## src/rtl/io_input_scan.sv

```systemverilog
// rtl/io_input_scan.sv - scheduled sampler/debouncer for two 32-bit CPU input ports
// A divider tick walks a scan FSM over both ports; accepted values raise change flags and irq.
module io_input_scan #(
    parameter int SCAN_DIV = 4,
    parameter int DEB_LEN  = 3
) (
    input  logic        io_clk,
    input  logic        resetn,
    input  logic [31:0] in_port0,
    input  logic [31:0] in_port1,
    input  logic [31:0] addr,
    input  logic        io_rd,
    output logic [31:0] io_read_data,
    output logic        irq
);

    localparam int TW = $clog2(SCAN_DIV);
    localparam int CW = $clog2(DEB_LEN + 1);
    localparam logic [TW-1:0] TICK_LAST = TW'(SCAN_DIV - 1);
    localparam logic [CW-1:0] CNT_MAX   = CW'(DEB_LEN);
    localparam logic [CW-1:0] CNT_ACC   = CW'(DEB_LEN - 1);
    localparam logic [5:0]    A_STABLE0 = 6'h20;
    localparam logic [5:0]    A_STABLE1 = 6'h21;
    localparam logic [5:0]    A_STATUS  = 6'h22;

    typedef enum logic [1:0] {
        ST_IDLE,
        ST_S0,
        ST_S1
    } state_t;

    state_t             state_q, state_d;
    logic [TW-1:0]      tick_cnt_q, tick_cnt_d;
    logic [1:0][31:0]   cand_q, cand_d;
    logic [1:0][31:0]   stable_q, stable_d;
    logic [1:0][CW-1:0] cnt_q, cnt_d;
    logic [1:0]         chg_q, chg_d;
    logic               irq_q, irq_d;

    logic               tick;
    logic               status_clr;
    logic [1:0][31:0]   sample;
    logic [1:0]         slot;
    logic [1:0]         chg_set;
    logic               unused_addr;

    assign unused_addr = ^{addr[31:8], addr[1:0]};
    assign tick        = (tick_cnt_q == TICK_LAST);
    assign status_clr  = io_rd && (addr[7:2] == A_STATUS);
    assign sample      = {in_port1, in_port0};
    assign slot        = {state_q == ST_S1, state_q == ST_S0};

    always_comb begin
        tick_cnt_d = tick ? '0 : tick_cnt_q + TW'(1);
        state_d    = state_q;
        case (state_q)
            ST_IDLE: if (tick) state_d = ST_S0;
            ST_S0:   state_d = ST_S1;
            ST_S1:   state_d = ST_IDLE;
            default: state_d = ST_IDLE;
        endcase
    end

    // Each port only moves in its own scan slot; outside it cand/cnt/stable hold.
    always_comb begin
        cand_d   = cand_q;
        cnt_d    = cnt_q;
        stable_d = stable_q;
        chg_set  = '0;
        for (int p = 0; p < 2; p++) begin
            if (slot[p]) begin
                if (sample[p] != cand_q[p]) begin
                    cand_d[p] = sample[p];
                    cnt_d[p]  = CW'(1);
                end else begin
                    if (cnt_q[p] < CNT_MAX) begin
                        cnt_d[p] = cnt_q[p] + CW'(1);
                    end
                    if ((cnt_q[p] == CNT_ACC) && (cand_q[p] != stable_q[p])) begin
                        stable_d[p] = cand_q[p];
                        chg_set[p]  = 1'b1;
                    end
                end
            end
        end
        // A new acceptance outranks a status-read clear in the same cycle.
        chg_d = chg_set | (chg_q & {2{~status_clr}});
        irq_d = |chg_q;
    end

    always_comb begin
        io_read_data = 32'h0;
        case (addr[7:2])
            A_STABLE0: io_read_data = stable_q[0];
            A_STABLE1: io_read_data = stable_q[1];
            A_STATUS:  io_read_data = {30'b0, chg_q};
            default:   io_read_data = 32'h0;
        endcase
    end

    always_ff @(posedge io_clk or negedge resetn) begin
        if (!resetn) begin
            state_q    <= ST_IDLE;
            tick_cnt_q <= '0;
            cand_q     <= '0;
            cnt_q      <= '0;
            stable_q   <= '0;
            chg_q      <= '0;
            irq_q      <= 1'b0;
        end else begin
            state_q    <= state_d;
            tick_cnt_q <= tick_cnt_d;
            cand_q     <= cand_d;
            cnt_q      <= cnt_d;
            stable_q   <= stable_d;
            chg_q      <= chg_d;
            irq_q      <= irq_d;
        end
    end

    assign irq = irq_q;

endmodule

```

## config.mk

```make
export PLATFORM = asap7
export DESIGN_NAME = io_input_scan
export DESIGN_NICKNAME = d
export VERILOG_FILES = /design/src/rtl/io_input_scan.sv
export SDC_FILE = /design/constraint.sdc
export NUM_CORES = 1
export LEC_CHECK = 0
export BUFFER_PORTS_ARGS = -buffer_cell BUFx2_ASAP7_75t_R
export CAP_MARGIN = 20
export CORE_MARGIN = 3
export CORE_UTILIZATION = 30
export CORNER = WC
export DETAILED_ROUTE_END_ITERATION = 16
export SLEW_MARGIN = 25
export SYNTH_ARGS = -nofsm -noshare
export SYNTH_HDL_FRONTEND = slang
export SYNTH_SLANG_ARGS = --single-unit
```

## constraint.sdc

```tcl
# times in ps, capacitances in fF
create_clock -name io_clk -period 585 [get_ports io_clk]
set_clock_uncertainty 15 [all_clocks]
set_input_delay 175.5 -clock io_clk [delete_from_list [all_inputs] [get_ports io_clk]]
set_output_delay 175.5 -clock io_clk [all_outputs]
set_load 2 [all_outputs]
```

# Word-level counts from Yosys, hierarchy flattened

Cells that the tools add are included.

Div/mod/pow operators: 0
$lt $le $gt $ge: 2
Bitwise gates (word level): 5
Reductions and logical operators: 13
Equality and inequality tests: 13
Mux-type cells: 14
Add/sub/neg operators: 3
Multipliers: 0
Shift-type cells: 0

Operators with widths:

| kind                | number |
|---|---|
| $ne 32x32->1        | 4 |
| $pmux 32 s3         | 1 |
| $eq 6x6->1 const B  | 3 |
| $mux 2              | 6 |
| $eq 2x2->1 const B  | 4 |
| $reduce_and 2->1    | 4 |
| $add 2x1->2 const B | 3 |
| $mux 1              | 6 |
| $reduce_and 3->1    | 2 |
| $lt 2x2->1 const B  | 2 |
| $pmux 2 s2          | 1 |
| $reduce_bool 2->1   | 2 |
| $logic_and 1x1->1   | 3 |
| $not 1->1           | 3 |
| $and 2x2->2         | 1 |
| $eq 2x1->1 const B  | 1 |
| $logic_not 2->1     | 1 |
| $ne 2x2->1 const B  | 1 |
| $or 2x2->2          | 1 |
| $reduce_or 2->1     | 1 |

Flip-flop bits (word level): 139
Memories: 0
Output and inout bits: 33
Latch bits: 0
Memory bits (writable): 0
Bits in read-only memories: 0
Bits of input ports: 99

# Depth between registers and ports, before layout

Gate-level depths: netlist of the first run.

Depth in word-level cells: 6
Gate-level depth with buffers: 8
Depth with buffers taken out: 6

# Worst setup path before layout of the first run

OpenSTA, ideal clock, no wires.

Path type: in2out
Start point: in addr[7]
End point: out io_read_data[10]
Slack: -26.1 ps
Stages on the path: 6
Data required time: 394.5 ps
Arrival: 420.6 ps
Cells stage by stage: INVx1 > OR4x1 > OR3x1 > BUFx2 > BUFx2 > OAI22x1

Cells in the longest elaborated chain, start to end: 2
Elaborated cells on any way between the ends: 4
Those cells by class: eq/ne: 3; mux: 1

Ends and longest elaborated chain:

| what            | line | text |
|---|---|---|
| start, declared | 11   | `input logic [31:0] addr,` |
| $eq 6x6->1      | 93   | `case (addr[7:2])` |
| $pmux 32 s3 *   | 93   |  |
| end, declared   | 13   | `output logic [31:0] io_read_data,` |

Every way passes the cells marked *; elsewhere a longest branch is shown, timed or not.

# Worst setup path in the final report of the first run

Start point: in addr[6]
End point: out io_read_data[14]

The elaborated chain is that of the path after synthesis.

==> key figures, run 1 <==
Finish
  – Area grow syn2layout: 24.73%
  – Filler cell count in the final layout: about 1900
  – Antenna cells: 0
  – Post-route cell area: roughly 150 um^2
  – Reg area: roughly 53 um^2
  – Multi-input logic area: ~64 um^2
  – Nets: between 1000 and 1500
  – Layout cell share with drive strength beyond 1: 0.4860
  – Fin util: 0.3813

Clock network
  – Clock Tree Buf Depth: 2
  – Sink Count: ~140
  – Clock latency on the worst-skew pair: ~130 ps
  – Root Buffer: BUFx4
  – CTS tree: built
  – H-Tree Depth: 4
  – Clock transition at path regs: 23 ps
  – CTS Buf Count: 17

Detailed routing
  – DR WL M4: roughly 310 um
  – Antenna Nets Post-Route: 0
  – Drt pass-1 iters: 4
  – DR vias/cell: between 6 and 7
  – Via Count: around 8500
  – DRT Wirelength: between 3 and 4 mm
  – Routed wl M3: around 1.4 mm
  – Drt drc: 0
  – DRT iter0 DRCs: roughly 130
  – Wire per inst: 2.525 um
  – M2 WL: ~1.3 mm

Floorplan
  – Initial Util: 0.3057
  – Die width: about 26 um
  – Die area: a little under 700 um^2
  – Number of I/O pins: approximately 130
  – Total core area: approximately 400 um^2
  – Std cell rows: 74
  – Die H: ~26 um

Run
  – MaxCap Viol Count: 0

Critical path
  – Data arrival, critical path: 461 ps
  – Crit path kind: input pin to output port
  – Crit Path Max Fanout: 5
  – Crit. End Element: output port
  – Crit path launch type: input pin
  – Crit path required time: 395 ps

Timing
  – Hold Fails Final Rpt: 0
  – Worst slew pin tran: around 170 ps
  – Final setup viols: 30
  – Fin crit period: between 600 and 700 ps
  – Rel. slew slack: 0.4819
  – Final worst path period share: 1.113
  – Max Slew Vio Count: 0
  – Final WS setup: -66.05 ps
  – RSZ-0062 raised after global routing: true
  – Hold slack: 48.15 ps
  – Achievable Freq: 1536 MHz

Synth
  – Post-synth ARST share: 1.000
  – Synthesized area: 123.7 um^2
  – Yosys warning count: 1
  – Synth area leaders: DFFASRHQNx1, XNOR2x2, OA21x2
  – Synth unique cells: 33
  – Synth area leader: DFFASRHQNx1
  – Most common cell in the netlist: DFFASRHQNx1
  – Post-Syn Area per Cell: approximately 0.16 um^2
  – Seq cells post-synth: roughly 140
  – Post-synthesis cell count: ~770
  – Post-synthesis sequential area ratio: 0.4260
  – Post-synth top cells: DFFASRHQNx1, OA21x2, XNOR2x2, INVx1, NAND2x1
  – Synth Flop Type: DFFASRHQNx1
  – Yosys top cell area share: 0.4260

Global route
  – Vias in the first global route: about 7600
  – First-pass GRT wire length: roughly 4.7 mm
  – GRT Overall Usage: 0.05452
  – Total grt overflow: 0
  – Largest net degree at the start of global routing: 48

Pwr
  – Tot Pwr: roughly 470 uW
  – Power Density: 3048 nW/um^2
  – IR drop worst, VDD: about 1.8 mV
  – Lkg Pwr: approximately 1700 nW

Placement
  – Routability cong.: around 0.56
  – Final HPWL DP: 2.490 mm
  – Port bufs: about 110
  – Placed cell areas: roughly 150 um^2

Run status
  – Status: finished, violations left
  – Failing checks: setup timing

Min path
  – Min-Delay Path Class: input pin to asynchronous set/reset pin
==> metrics by stage <==
stage / setup slack (ps) / instances / setup TNS [ps]
3_5_place_dp: -81.78 / 1218 / -7114
6_report: -66.05 / 1259 / -1749
5_1_grt: -71.88 / 1259 / -2011
3_3_place_gp: -82.85 / 1218 / -7109
2_1_floorplan: -16.95 / 905 / -506.6
4_1_cts: -64.78 / 1254 / -1796
==> critical path, stage by stage <==
cell     delay, ps
BUFx6f          19
OR4x1           68
OR3x2           78
BUFx3           48
OAI22x1         26
BUFx2           43
==> report_power, final <==
part / leakage [nW] / total (mW) / switching (mW) / internal [mW]
Sequential: 339 / 0.178 / 0.00838 / 0.169
Clock: 104 / 0.223 / 0.0911 / 0.132
Combinational: 1250 / 0.0698 / 0.0299 / 0.0387
==> layer usage <==
layer,track usage,part of all wire
M3,0.09841,0.45
M6,0,0
M5,0.01636,0.039
M7,0,0
M4,0.02619,0.098
M2,0.1266,0.41
==> timing repair <==
action / in CTS / in global routing
gates cloned: 2 / 1
endpoints found under the setup margin: 32 / 47
pin swaps: 11 / 2
gates resized for setup: 34 / 15
setup buffers: 2 / 4
hold buffers: 0 / 0
==> final cells by class <==
cell class | instances | share of cell area
flip-flops and latches | 139 | 0.3415
inverters | 85 | 0.02419
multi-input cells | 498 | 0.4141
clock inverters | 8 | 0.004158
clock buffers | 24 | 0.02986
well taps | 148 | 0.02797
repair buffers | 218 | 0.1188
tie cells | 139 | 0.03941
==> worst paths after layout <==
| check | start | endpoint | slack, ps | cells after the start |
|---|---|---|---|---|
| worst max register to register | cand_q[13]$_DFFE_PN0P_ | stable_q[17]$_DFFE_PN0P_ | 16 | 8 |
| worst max-delay path | addr[6] | io_read_data[14] | -66 | 6 |
| worst min-delay path | resetn | cand_q[55]$_DFFE_PN0P_ | 48 | 1 |
| min in group io_clk | tick_cnt_q[0]$_DFF_PN0_ | tick_cnt_q[0]$_DFF_PN0_ | 68 | 0 |
| max in group asynchronous | resetn | cand_q[13]$_DFFE_PN0P_ | 341 | 2 |
| worst min register to register | tick_cnt_q[0]$_DFF_PN0_ | tick_cnt_q[0]$_DFF_PN0_ | 68 | 0 |
==> flip-flops by register name (all words and copies together) (netlist names) <==
name	flops
cand_q	64
state_q	2
cnt_q	4
tick_cnt_q	2
stable_q	64
irq	1
chg_q	2
==> logic make-up after synthesis <==
kind of cell,after synthesis,share of synthesized area
buf+inv,129,0.05776
other cells,1,0.0003536
flops,139,0.4260
simple gates,139,0.1089
compound gates,240,0.2518
xor+xnor,119,0.1552
==> cells in the final DEF (no fill, tap or decap), types with 10 or more instances in the layout <==
cell         Yosys  layout
AOI21x1         28      28
OR4x1           21      21
BUFx2           41     162
BUFx6f           3      24
AND4x1          18      18
AO211x2         32      32
OR3x1           11      10
DFFASRHQNx1    139     139
BUFx3            0      29
NAND2x1         68      68
OA21x2         131     131
TIEHIx1          1     139
XNOR2x2        110     110
INVx1           85      84
OAI22x1         33      33
BUFx10           0      21
(Power assumes the default switching activity.)
==> inputs of run 2 (changes only) <==
--- a/config.mk
+++ b/config.mk
@@ -8,9 +8,10 @@
 export BUFFER_PORTS_ARGS = -buffer_cell BUFx2_ASAP7_75t_R
 export CAP_MARGIN = 20
 export CORE_MARGIN = 3
-export CORE_UTILIZATION = 30
+export CORE_UTILIZATION = 53
 export CORNER = WC
 export DETAILED_ROUTE_END_ITERATION = 16
+export PLACE_DENSITY = 0.79
 export SLEW_MARGIN = 25
 export SYNTH_ARGS = -nofsm -noshare
 export SYNTH_HDL_FRONTEND = slang
==> run 2 against run 1 <==
  * The run still ends with setup timing unresolved
  * Power is 2.7% lower
  * Hold slack worse by 25 ps
  * Clock power is 6% lower
  * Utilization is 30 points higher
  * Global-route usage is 2.0 points higher
  * Critical path type unchanged
  * Largest cell class unchanged
  * Highest routed layer unchanged
==> key figures, run 2 (same netlist as run 1, synthesis figures left out) <==
Run status
  – Failing checks: setup timing
  – Status: finished, violations left

Finish
  – Most frequent cells in the layout: BUFx2, DFFASRHQNx1, TIEHIx1
  – Most common cell after layout, fill and taps aside: BUFx2
  – Layout cell share with drive strength beyond 1: 0.4860 (about the same)
  – Post-route cell area: 153.7 um^2 (-0.35%)
  – Area grow syn2layout: 24.29%
  – Final Non-Filler Cells: 1219 (-3.2%)
  – Fin util: 0.6799 (+0.2986)
  – Antenna cells: 0 (unchanged)
  – Filler cell count in the final layout: 1070 (-45%)
  – Nets: 1195 (-0.17%)
  – Biggest regs: cand_q x64, stable_q x64, cnt_q x4

Critical path
  – Crit path launch type: input pin
  – CP Cell Sequence: BUFx12f -> OR4x1 -> OR3x2 -> BUFx6f -> OAI22x1 -> BUFx3
  – Data arrival, critical path: 461 ps (about the same)
  – Crit path max-delay family: simple AND/OR/NAND/NOR gates
  – Slowest cell on crit path: OR3x2
  – Crit Path Max Fanout: 6 (+1)
  – Slowest stage delay, CP: 85 ps (+7 ps)
  – Crit path kind: input pin to output port
  – Crit path required time: 395 ps (about the same)
  – Crit. End Element: output port
  – Worst Path Buf+Inv: 3 (unchanged)

Floorplan
  – Number of I/O pins: 132 (unchanged)
  – Initial Util: 0.5470 (+0.2413)
  – Std cell rows: 55 (-26%)
  – Total core area: 226.1 um^2 (-44%)
  – Die width: 21.28 um (-19%)
  – Die area: 452.7 um^2 (-35%)
  – Die H: 21.28 um (-19%)

Detailed routing
  – Drt pass-1 iters: 4 (unchanged)
  – DRT iter0 DRCs: 237 (+90%)
  – Wire per inst: 2.374 um (-6.0%)
  – Drt drc: 0 (unchanged)
  – DR vias/cell: 7.047 (+3.9%)
  – Antenna Nets Post-Route: 0 (unchanged)
  – DRT Wirelength: 2.894 mm (-9.0%)
  – Via Count: 8590 (+0.56%)

Placement
  – Routability cong.: 0.5819 (+3.1%)
  – Post-Place Cells: 1176 (-3.4%)
  – Final HPWL DP: 2.252 mm (-9.5%)
  – Placed cell areas: 145.9 um^2 (-0.93%)
  – Port bufs: 105 (unchanged)

Timing
  – Hold Fails Final Rpt: 0 (unchanged)
  – Worst slew pin tran: 129.4 ps (-36.38 ps)
  – Final worst path period share: 1.113 (about the same)
  – Final setup viols: 30 (unchanged)
  – Achievable Freq: 1535 MHz (about the same)
  – Rel. slew slack: 0.5956 (+0.1137)
  – Hold slack: 23.48 ps (-24.67 ps)
  – Max Slew Vio Count: 0 (unchanged)
  – Final WS setup: -66.29 ps (-0.2457 ps)
  – RSZ-0062 raised after global routing: true
  – Fin crit period: 651.3 ps (+0.2457 ps)

Global route
  – Largest net degree at the start of global routing: 67 (+40%)
  – Vias in the first global route: 7821 (+2.5%)
  – Total grt overflow: 0 (unchanged)
  – GRT Overall Usage: 0.07487 (+0.02035)
  – First-pass GRT wire length: 4.302 mm (-7.6%)

Min path
  – Min-Delay Path Class: input pin to asynchronous set/reset pin

Pwr
  – Tot Pwr: 457.7 uW (-2.7%)
  – Lkg Pwr: 1715 nW (+1.3%)
  – Power Density: 2977 nW/um^2 (-2.3%)
  – IR drop worst, VDD: 1.900 mV (+7.2%)

Run
  – MaxCap Viol Count: 0 (unchanged)

Clock network
  – CTS tree: built
  – Clock transition at path regs: 24 ps (about the same)
  – Clock latency on the worst-skew pair: 127 ps (-2 ps)
  – H-Tree Depth: 4 (unchanged)
  – Sink Count: 139 (unchanged)
  – Clock Tree Buf Depth: 2 (unchanged)
  – Root Buffer: BUFx4
  – CTS Buf Count: 17 (unchanged)
  – Hold Buf Count CTS: 0 (unchanged)
-- run 2: cell count changes in the layout (fill, tap and decap cells not counted), sizes merged --
cell,delta
INV,+4
BUF,-6
-- run 2: worst register-to-register path: stages, from the launching register on --
cell and delay [ps]:
DFFASRHQNx1 120, BUFx2 48, XNOR2x2 43, AND4x1 48
AND4x1 53, AND5x2 56, BUFx3 61, AO211x2 59
OA21x2 32
-- run 2: timing repair --
item,in CTS,in global routing
gates cloned,2,3
endpoints found under the setup margin,32,32
pin swaps,1,7
setup buffers,2,2
resized for setup,26,42
-- run 2: path summary, 6_finish.rpt --
path,to,start,slack [ps],cells after the start
worst max register to register,stable_q[13]$_DFFE_PN0P_,cand_q[3]$_DFFE_PN0P_,14,8
min in group io_clk,tick_cnt_q[0]$_DFF_PN0_,tick_cnt_q[0]$_DFF_PN0_,67,0
worst min register to register,tick_cnt_q[0]$_DFF_PN0_,tick_cnt_q[0]$_DFF_PN0_,67,0
worst max-delay path,io_read_data[30],addr[6],-66,6
worst min-delay path,cand_q[58]$_DFFE_PN0P_,resetn,23,1
max in group asynchronous,cand_q[15]$_DFFE_PN0P_,resetn,342,4
-- run 2: routing by layer --
layer  GRT usage  wire (um)  vias up
M1             -          -     3125
M2        0.1548        968     4818
M3        0.1515       1432      567
M4       0.03762        386       80
M5       0.02118        107        0
M6             0          0        0
M7             0          0        -
-- run 2: metrics by stage --
stage	setup TNS, ps	setup slack [ps]
6_report	-1860	-66.29
5_1_grt	-2014	-70.11
4_1_cts	-1788	-66.39
2_1_floorplan	-506.6	-16.95
3_5_place_dp	-5934	-69.76
3_3_place_gp	-5475	-68.34
-- run 2: area by class of cell --
class                   instances  area (um^2)  area share
clock buffers                  20        3.849     0.02504
flip-flops and latches        139        52.69      0.3427
clock inverters                12        1.079    0.007018
inverters                      85        3.732     0.02428
tie cells                     139        6.080     0.03954
multi-input cells             498        63.90      0.4156
well taps                     110        3.208     0.02086
repair buffers                216        19.20      0.1249
-- run 2: power breakdown --
group          internal [mW]  total (mW)  switching (mW)
logic                 0.0398      0.0710          0.0300
registers              0.169       0.177         0.00824
clock network          0.115       0.209          0.0940
total                  0.324       0.458           0.132
